## src/rtl/agc_io_register_file.sv

```systemverilog
// AGC I/O channel register file: channel 0 reads zero, channels 1-7 are live
// external inputs, and channels 8-31 are core-writable storage.
module agc_io_register_file #(
    parameter int DATA_W = 15,
    parameter int SEL_W  = 5
) (
    input  logic              clock,
    input  logic              reset,
    input  logic [SEL_W-1:0]  sel_read,
    output logic [DATA_W-1:0] data_read,
    input  logic              en_write,
    input  logic [SEL_W-1:0]  sel_write,
    input  logic [DATA_W-1:0] data_write,
    input  logic [DATA_W-1:0] data_DSKY_VERB,
    input  logic [DATA_W-1:0] data_DSKY_NOUN,
    input  logic [DATA_W-1:0] data_AXI_G,
    input  logic [DATA_W-1:0] data_AXI_M,
    input  logic [DATA_W-1:0] data_AXI_RA,
    input  logic [DATA_W-1:0] data_AXI_RB,
    input  logic [DATA_W-1:0] data_AXI_ATX,
    output logic [DATA_W-1:0] dsky_display,
    output logic [DATA_W-1:0] axi_command,
    output logic              write_strobe
);

    localparam int              NUM_CH    = 1 << SEL_W;
    localparam logic [SEL_W-1:0] FIRST_REG = SEL_W'(8);

    logic [DATA_W-1:0] regs [8:NUM_CH-1];
    logic              write_ok;

    // Only channels 8 and up hold storage; writes below that are dropped.
    assign write_ok = en_write && (sel_write >= FIRST_REG);

    always_ff @(posedge clock) begin
        if (reset) begin
            for (int i = 8; i < NUM_CH; i++) begin
                regs[i] <= '0;
            end
            write_strobe <= 1'b0;
        end else begin
            if (write_ok) begin
                regs[sel_write] <= data_write;
            end
            write_strobe <= write_ok;
        end
    end

    always_comb begin
        data_read = '0;
        case (sel_read)
            SEL_W'(0): data_read = '0;
            SEL_W'(1): data_read = data_DSKY_VERB;
            SEL_W'(2): data_read = data_DSKY_NOUN;
            SEL_W'(3): data_read = data_AXI_G;
            SEL_W'(4): data_read = data_AXI_M;
            SEL_W'(5): data_read = data_AXI_RA;
            SEL_W'(6): data_read = data_AXI_RB;
            SEL_W'(7): data_read = data_AXI_ATX;
            default:   data_read = regs[sel_read];
        endcase
    end

    assign dsky_display = regs[8];
    assign axi_command  = regs[9];

endmodule

```

## config.mk

```make
export PLATFORM = asap7
export DESIGN_NAME = agc_io_register_file
export DESIGN_NICKNAME = d
export VERILOG_FILES = /design/src/rtl/agc_io_register_file.sv
export SDC_FILE = /design/constraint.sdc
export NUM_CORES = 1
export LEC_CHECK = 0
export ABC_AREA = 1
export BUFFER_PORTS_ARGS = -buffer_cell BUFx3_ASAP7_75t_R
export CAP_MARGIN = 20
export CORE_ASPECT_RATIO = 0.5
export CORE_MARGIN = 0.5
export CORE_UTILIZATION = 56
export CORNER = TC
export CTS_BUF_LIST = BUFx8_ASAP7_75t_R
export DETAILED_ROUTE_END_ITERATION = 7
export PLACE_DENSITY = 0.84
export SYNTH_ARGS = -nofsm -noshare
export SYNTH_HDL_FRONTEND = slang
export SYNTH_SLANG_ARGS = --single-unit
```

## constraint.sdc

```tcl
# times in ps, capacitances in fF
create_clock -name clock -period 310 [get_ports clock]
set_input_delay 62 -clock clock [delete_from_list [all_inputs] [get_ports clock]]
set_output_delay 62 -clock clock [all_outputs]
set_load 2 [all_outputs]
```

## asap7_excerpts/config.mk

```make
# Excerpt of asap7/config.mk
# The design's config.mk overrides what is set with ?=.
export DONT_USE_CELLS          = *x1p*_ASAP7* *xp*_ASAP7*
export DONT_USE_CELLS          += SDF* ICG*
export IO_PLACER_H             ?= M4
export IO_PLACER_V             ?= M5
export MIN_ROUTING_LAYER       ?= M2
export MIN_CLK_ROUTING_LAYER   ?= M4
export MAX_ROUTING_LAYER       ?= M7
```

## asap7_excerpts/tech.lef

```lef
# Excerpt of asap7/lef/asap7_tech_1x_201209.lef
LAYER M2
  TYPE ROUTING ;
  DIRECTION HORIZONTAL ;
  WIDTH 0.018 ;
  PITCH 0.045 0.036 ;
END M2
LAYER M3
  TYPE ROUTING ;
  DIRECTION VERTICAL ;
  PITCH 0.036 ;
  WIDTH 0.018 ;
END M3
LAYER M4
  TYPE ROUTING ;
  DIRECTION HORIZONTAL ;
  PITCH 0.048 ;
  WIDTH 0.024 ;
END M4
LAYER M5
  TYPE ROUTING ;
  DIRECTION VERTICAL ;
  PITCH 0.048 ;
  WIDTH 0.024 ;
END M5
LAYER M6
  TYPE ROUTING ;
  DIRECTION HORIZONTAL ;
  PITCH 0.064 ;
  WIDTH 0.032 ;
END M6
LAYER M7
  TYPE ROUTING ;
  DIRECTION VERTICAL ;
  PITCH 0.064 ;
  WIDTH 0.032 ;
  TYPE ROUTING ;
  DIRECTION VERTICAL ;
END M7
# Excerpt of asap7/lef/asap7sc7p5t_28_R_1x_220121a.lef
SITE asap7sc7p5t
  CLASS CORE ;
  SIZE 0.054 BY 0.270 ;
END asap7sc7p5t
```

## asap7_excerpts/setRC.tcl

```tcl
# Excerpt of asap7/setRC.tcl
# kohm/um and fF/um, for estimates until the routed wires are extracted.
set_layer_rc -layer M2 -resistance 4.62311E-02 -capacitance 1.84542E-01
set_layer_rc -layer M3 -resistance 3.63251E-02 -capacitance 1.53955E-01
set_layer_rc -layer M4 -resistance 2.03083E-02 -capacitance 1.89434E-01
set_layer_rc -layer M5 -resistance 1.93005E-02 -capacitance 1.71593E-01
set_layer_rc -layer M6 -resistance 1.18619E-02 -capacitance 1.76146E-01
set_layer_rc -layer M7 -resistance 1.25311E-02 -capacitance 1.47030E-01
set_wire_rc -signal -resistance 3.23151E-02 -capacitance 1.73323E-01
set_wire_rc -clock -resistance 5.13971E-02 -capacitance 1.44549E-01
```

## asap7_excerpts/cells.lib

```liberty
/* Parts of the Liberty data used for synthesis and timing (excerpt, values as in the source).
   Cells: for some kinds of gate, the type with the most total area after synthesis. Some cells of
   the worst setup path after synthesis are included. Delay tables are given for some arcs of that
   path. All files have the units and conditions of the first. Everything else is left out. */
/* asap7/lib/NLDM/asap7sc7p5t_INVBUF_RVT_TT_nldm_220122.lib.gz */
library (asap7sc7p5t_INVBUF_RVT_TT_nldm_211120) {
  delay_model : table_lookup;
  capacitive_load_unit (1,ff);
  leakage_power_unit : "1pW";
  time_unit : "1ps";
  voltage_unit : "1V";
  nom_temperature : 25;
  nom_voltage : 0.7;
  operating_conditions (PVT_0P7V_25C) {
    process : 1;
    temperature : 25;
    voltage : 0.7;
  }
  lu_table_template (delay_template_7x7_x1) {
    variable_1 : input_net_transition;
    variable_2 : total_output_net_capacitance;
  }
  cell (BUFx2_ASAP7_75t_R) {
    area : 0.0729;
    pin (Y) {
      direction : output;
      function : "A";
      timing () {
        related_pin : "A";
        timing_sense : positive_unate;
        timing_type : combinational;
        cell_rise (delay_template_7x7_x1) {
          index_1 ("5, 10, 20, 40, 80, 160, 320");
          index_2 ("1.44, 2.88, 5.76, 11.52, 23.04, 46.08, 92.16");
          values ( \
            "17.1391, 20.4947, 26.5415, 38.1179, 60.9729, 106.576, 197.685", \
            "18.9382, 22.2233, 28.3809, 39.8884, 62.7182, 108.327, 199.436", \
            "22.2077, 25.515, 31.5351, 43.0399, 65.9169, 111.526, 202.637", \
            "27.6291, 31.04, 37.1229, 48.6769, 71.4952, 117.088, 208.215", \
            "34.9755, 38.488, 44.615, 56.2311, 79.1033, 124.755, 215.846", \
            "44.65, 48.4698, 54.6971, 66.3408, 89.2373, 135.164, 226.117", \
            "56.8816, 61.3067, 67.9985, 79.7046, 102.412, 148.057, 239.265" \
          );
        }
      }
    }
    pin (A) {
      direction : input;
      capacitance : 0.534279;
      rise_capacitance : 0.534279;
      fall_capacitance : 0.53423;
    }
  }
}
/* asap7/lib/NLDM/asap7sc7p5t_OA_RVT_TT_nldm_211120.lib.gz */
library (asap7sc7p5t_OA_RVT_TT_nldm_211120) {
  cell (OAI21x1_ASAP7_75t_R) {
    area : 0.11664;
    leakage_power () {
      value : 140.085;
    }
    pin (Y) {
      direction : output;
      function : "(!A1 * !A2) + (!B)";
    }
    pin (A1) {
      direction : input;
      capacitance : 1.1124;
      rise_capacitance : 1.1124;
      fall_capacitance : 1.09705;
    }
    pin (A2) {
      direction : input;
      capacitance : 0.952497;
      rise_capacitance : 0.952497;
      fall_capacitance : 0.952422;
    }
    pin (B) {
      direction : input;
      capacitance : 1.25069;
      rise_capacitance : 1.24855;
      fall_capacitance : 1.25069;
    }
  }
}
/* asap7/lib/NLDM/asap7sc7p5t_SEQ_RVT_TT_nldm_220123.lib */
library (asap7sc7p5t_SEQ_RVT_TT_nldm_220123) {
  cell (DFFHQNx1_ASAP7_75t_R) {
    area : 0.2916;
    leakage_power () {
      value : 229.737;
    }
    pin (QN) {
      direction : output;
      function : "IQN";
    }
    pin (CLK) {
      direction : input;
      capacitance : 0.474736;
      rise_capacitance : 0.474467;
      fall_capacitance : 0.474736;
    }
    pin (D) {
      direction : input;
      capacitance : 0.558822;
      rise_capacitance : 0.558822;
      fall_capacitance : 0.555706;
    }
    ff (IQN,IQNN) {
      clocked_on : "CLK";
      next_state : "!D";
    }
  }
}
/* asap7/lib/NLDM/asap7sc7p5t_SIMPLE_RVT_TT_nldm_211120.lib.gz */
library (asap7sc7p5t_SIMPLE_RVT_TT_nldm_211120) {
  lu_table_template (delay_template_7x7_x1) {
    variable_1 : input_net_transition;
    variable_2 : total_output_net_capacitance;
  }
  cell (NOR2x1_ASAP7_75t_R) {
    area : 0.08748;
    leakage_power () {
      value : 82.0628;
    }
    pin (Y) {
      direction : output;
      function : "(!A * !B)";
      timing () {
        related_pin : "A";
        timing_sense : negative_unate;
        timing_type : combinational;
        cell_fall (delay_template_7x7_x1) {
          index_1 ("5, 10, 20, 40, 80, 160, 320");
          index_2 ("0.72, 1.44, 2.88, 5.76, 11.52, 23.04, 46.08");
          values ( \
            "8.83461, 11.2902, 16.0554, 25.5098, 44.2262, 81.657, 156.35", \
            "10.4794, 12.9493, 17.715, 27.2421, 45.9406, 83.2895, 157.99", \
            "13.661, 16.4268, 21.2972, 30.6636, 49.3392, 86.7716, 161.498", \
            "18.1092, 21.9899, 28.065, 37.7846, 56.781, 93.8669, 168.34", \
            "24.4864, 29.4085, 37.7984, 50.833, 71.2877, 108.57, 182.611", \
            "33.0952, 39.8485, 51.2644, 69.1063, 96.1583, 137.733, 211.773", \
            "45.3213, 54.3711, 69.6452, 93.8672, 130.264, 186.34, 269.013" \
          );
        }
      }
    }
    pin (A) {
      direction : input;
      capacitance : 1.00136;
      rise_capacitance : 0.963743;
      fall_capacitance : 1.00136;
    }
    pin (B) {
      direction : input;
      capacitance : 1.01718;
      rise_capacitance : 1.01718;
      fall_capacitance : 1.01471;
    }
  }
  cell (OR3x1_ASAP7_75t_R) {
    area : 0.08748;
    leakage_power () {
      value : 98.7865;
    }
    pin (Y) {
      direction : output;
      function : "(A) + (B) + (C)";
    }
    pin (A) {
      direction : input;
      capacitance : 0.591509;
      rise_capacitance : 0.591509;
      fall_capacitance : 0.589412;
    }
    pin (B) {
      direction : input;
      capacitance : 0.553062;
      rise_capacitance : 0.541743;
      fall_capacitance : 0.553062;
    }
    pin (C) {
      direction : input;
      capacitance : 0.553348;
      rise_capacitance : 0.540973;
      fall_capacitance : 0.553348;
    }
  }
}
```

# --- The excerpt's cells in the synthesized netlist ---
synth_cells_by_type:
  columns: ["cell_type", "count", "total_area_um2"]
  rows:
  - ["DFFHQNx1", 361, 105.268]
  - ["OAI21x1", 471, 54.937]
  - ["OR3x1", 255, 22.307]
  - ["NOR2x1", 252, 22.045]
  - ["BUFx2", 160, 11.664]
  - ["other types (32)", 709, 83.325]
  - ["total", 2208, 299.546]

# --- Slew, load and delay along the worst setup path after synthesis ---
# OpenSTA, ideal clock, no wires.
synth_path_start:
  kind: "input to output"
  port_arrival_ps: 62.0
synth_path_arcs:
  columns: ["cell_type", "arc", "edges", "input_slew_ps", "load_cap_fF", "cell_delay_ps"]
  rows:
  - ["BUFx3", "A to Y", "rise to rise", 0.0, 3.14, 16.4]
  - ["INVx2", "A to Y", "rise to fall", 13.6, 4.68, 14.0]
  - ["NOR3x2", "A to Y", "fall to rise", 18.1, 5.58, 21.7]
  - ["BUFx2", "A to Y", "rise to rise", 33.2, 11.52, 46.8]
  - ["AND3x1", "A to Y", "rise to rise", 53.9, 0.96, 34.5]
  - ["NOR2x1", "A to Y", "rise to fall", 15.9, 0.95, 13.2]
  - ["NAND2x1", "A to Y", "fall to rise", 13.6, 1.02, 14.7]
  - ["NOR2x1", "B to Y", "rise to fall", 16.7, 0.95, 11.8]
  - ["NAND2x1", "A to Y", "fall to rise", 13.4, 2.00, 18.6]
synth_capture:
  arrival_time_ps: 253.6
  required_time_ps: 248.0
  path_slack_ps: -5.6

==> out/summary.txt <==
#FFs+latches synth: 361
sw frac: 27.7%
final worst setup slack: -54.7 ps
min-delay worst type: in -> reg
Tot GR Track Use: 15.7%
pwr dens: 8530 nW/um^2
Vias/cell: 8.40
Die W: 33.7 um
Sw Pwr: 802 uW
Seq/Total Area, Yosys: 35.1%
final hold violation count: 0
crit path launch type: input pin
Placer Congestion: 0.619
GRT Residual Overflow: 0
fin crit period: 365 ps
P_leak: 0.320 uW
top_reg_cell synth: DFFHQNx1
number of fill cells: 2443
clock sink count: 361
RR Startpoint: regs[9][12]$_SDFFCE_PN0P_
critical path's slowest cell: BUFx6f
Critical path buffers and inverters: 6
Bufs on Longest Clock Path: 3
Hold Crit Endpoint: regs[24][9]$_SDFFCE_PN0P_
fin cells: 2622
RSZ-0062 raised after global routing: yes
Post-Syn Instances: 2208
later-pin clock latency in the skew report: 85 ps
WL per Instance: 2.94 um
Layout Utilization: 64.3%
Chip Height: 17.4 um
vias in the first global route: 20.4k
CP Max Fanout: 8
worst vdd ir: 3.96 mV
asr flop ratio synth: 0%
largest net degree at the start of global routing: 61
Int Pwr: 2090 uW
post-synthesis cell area: 300 sq um
net count after synthesis: 2341
Core Area: 528 sq um
register area: 105 sq um
Hold Crit Depth: 3
flop-to-flop setup slack: 198 ps
Worst path most repeated cell: OAI21x1
Port Buf Inserts: 178
worst slack, placed: -66.3 ps
failing checks: setup timing
sequential share of power: 48.6%
area of the multi-input gates: 169 sq um
Post-Place Cells: 2482
DRC violations left: 0
Critical Path RT: 248 ps
Worst Skew: 0 ps
Row Count: 60
Routed WL: 7.71 mm
Max-slew headroom: 41.3%
Cell variety after synth: 37
crit share post-route: 118%
Iter 0 DRT Violations: 425
syn avg cell area: 0.136 sq um
I/O Pins: 179
post-DP HPWL: 5.53 mm
Worst-path clk slew: 17 ps
nets@finish: 2578
TritonCTS Buffers: 39
WHS: 7.03 ps
CTS HTree Levels: 2
fin. max-slew vios: 0
clock share of power: 35.9%
status: finished with violations
initial core utilization: 56.7%
Ant. Diodes: 0
critical path class: in -> out
via count: 22.0k
r2r endpoint: regs[9][12]$_SDFFCE_PN0P_
Fmax: 2.74 GHz
share of layout cells above drive strength 1: 21.9%
Max Cap Viol: 0
Crit path largest cell delay: 31 ps
ANT nets after route: 0
CP Capture Type: primary output
hold_sp: data_write[9]
full die area: 585 sq um
Worst-Margin Slew: 188 ps
worst r2r path cells: 2
drt pass-1 iters: 6
Worst EP arrival: 303 ps
# setup viols final: 15
TritonCTS clock tree: built
combinational share of power: 15.5%
synth warn: 3
area delta synth->final: 13.4%
CP delay by family, top: buffers and inverters
crit-path cells: BUFx12f > INVx8 > BUFx6f > NAND2x2 > BUFx6f > BUFx12f > OAI21x1 > OAI21x1 > NOR2x1 > OAI21x1 > NAND2x1 > BUFx3
Root Buffer: BUFx8
global-route wire length before repair: 11.5 mm
## power groups by stage
| stage | Combinational (uW) | Sequential (uW) | Clock, uW |
|---|---|---|---|
| finish | 450 | 1410 | 1040 |
| global route | 460 | 1410 | 1070 |
| CTS | 443 | 1410 | 1030 |
| detailed placement | 424 | 1460 | 0 |
| global placement | 423 | 1450 | 0 |
| floorplan | 293 | 1450 | 0 |
## how the worst max path moves through the flow
stage / from / to / slack, ps / cells after the start
floorplan: sel_read[2] / data_read[0] / 0.1 / 8
global placement: sel_read[0] / data_read[11] / -68 / 11
detailed placement: sel_read[0] / data_read[11] / -66 / 11
CTS: sel_read[0] / data_read[4] / -43 / 12
global route: sel_read[0] / data_read[4] / -55 / 12
finish: sel_read[0] / data_read[4] / -55 / 12
## final cells by class
class                      instances  area share [%]
sequential                       361            31.0
timing repair buffer             441            13.6
clock inverter                    19           0.300
tap                              151            1.30
multi-input combinational       1495            49.8
clock buffer                      48            2.47
inverter                         107            1.49
## metal layers
| metal | part of all wire (%) | GRT usage, % | wire, um | vias up |
|---|---|---|---|---|
| M7 | 0 | 0 | 0 | - |
| M6 | 0 | 0 | 0 | 0 |
| M5 | 2.2 | 2.31 | 171 | 0 |
| M4 | 16 | 5.56 | 1250 | 235 |
| M3 | 49 | 32.0 | 3760 | 1845 |
| M2 | 33 | 36.6 | 2530 | 11931 |
| M1 | - | - | - | 8016 |
## cells by family after synthesis
logic type	Yosys count	share of synthesized area (%)
buffers and inverters	352	8.46
AOI/OAI and AO/OA	623	25.2
DFF	361	35.1
and+or+nand+nor	872	31.2
## flip-flops by register name (all words and copies together) (netlist names)
name,flops
write_strobe,1
regs,360
## worst min-delay path: cells and delay by family
family	cells	cell delay (ps)
buffers and inverters	1	20
AO/OA/AOI/OAI	1	8
AND/OR/NAND/NOR	1	17
## per-stage QoR
stage	setup TNS, ps	instance area, sq um	total power, uW
after floorplan	0	300	1750
after global placement	-865	321	1880
after detailed placement	-888	321	1880
after CTS	-590	339	2880
after global routing	-772	340	2940
final	-701	340	2900
## what timing repair did
item | CTS | global route
endpoints found under the setup margin | 15 | 15
cloned | 5 | 0
resized for setup | 45 | 4
pin swaps | 48 | 23
hold buffers | 0 | 0
setup buffers | 67 | 1
## placed cells by master, fill, tap and decap left out, types with 8 or more instances in the layout
cell type	instances
OAI21x1	471
DFFHQNx1	361
BUFx3	338
OR3x1	255
NOR2x1	252
NAND3x1	124
OAI22x1	119
NAND2x1	112
INVx1	104
NOR3x1	85
BUFx6f	84
BUFx8	49
AO21x1	23
INVx2	15
NAND2x2	12
AND3x1	11
BUFx12f	8
## synthesized netlist by cell type (2+ instances only)
cell type | number | share of area (%)
BUFx5 | 3 | 0.12
AO21x1 | 23 | 0.67
OA21x2 | 3 | 0.10
AND5x1 | 4 | 0.16
BUFx3 | 57 | 1.7
INVx3 | 2 | 0.049
AND3x1 | 11 | 0.32
NOR2x1 | 252 | 7.4
OR3x1 | 255 | 7.4
AND4x1 | 2 | 0.068
AOI211x1 | 2 | 0.12
BUFx2 | 160 | 3.9
NOR2x2 | 4 | 0.19
NAND2x1 | 114 | 3.3
NAND3x1 | 124 | 6.6
OAI21x1 | 471 | 18
DFFHQNx1 | 361 | 35
INVx2 | 4 | 0.078
OAI22x1 | 119 | 5.8
BUFx4 | 4 | 0.14
INVx1 | 100 | 1.5
AOI22x1 | 3 | 0.15
BUFx6f | 17 | 0.83
AND2x2 | 4 | 0.12
BUFx4f | 3 | 0.12
NOR3x1 | 86 | 4.6
NAND2x2 | 10 | 0.49
No activity file was read; power rests on OpenSTA's default activity.
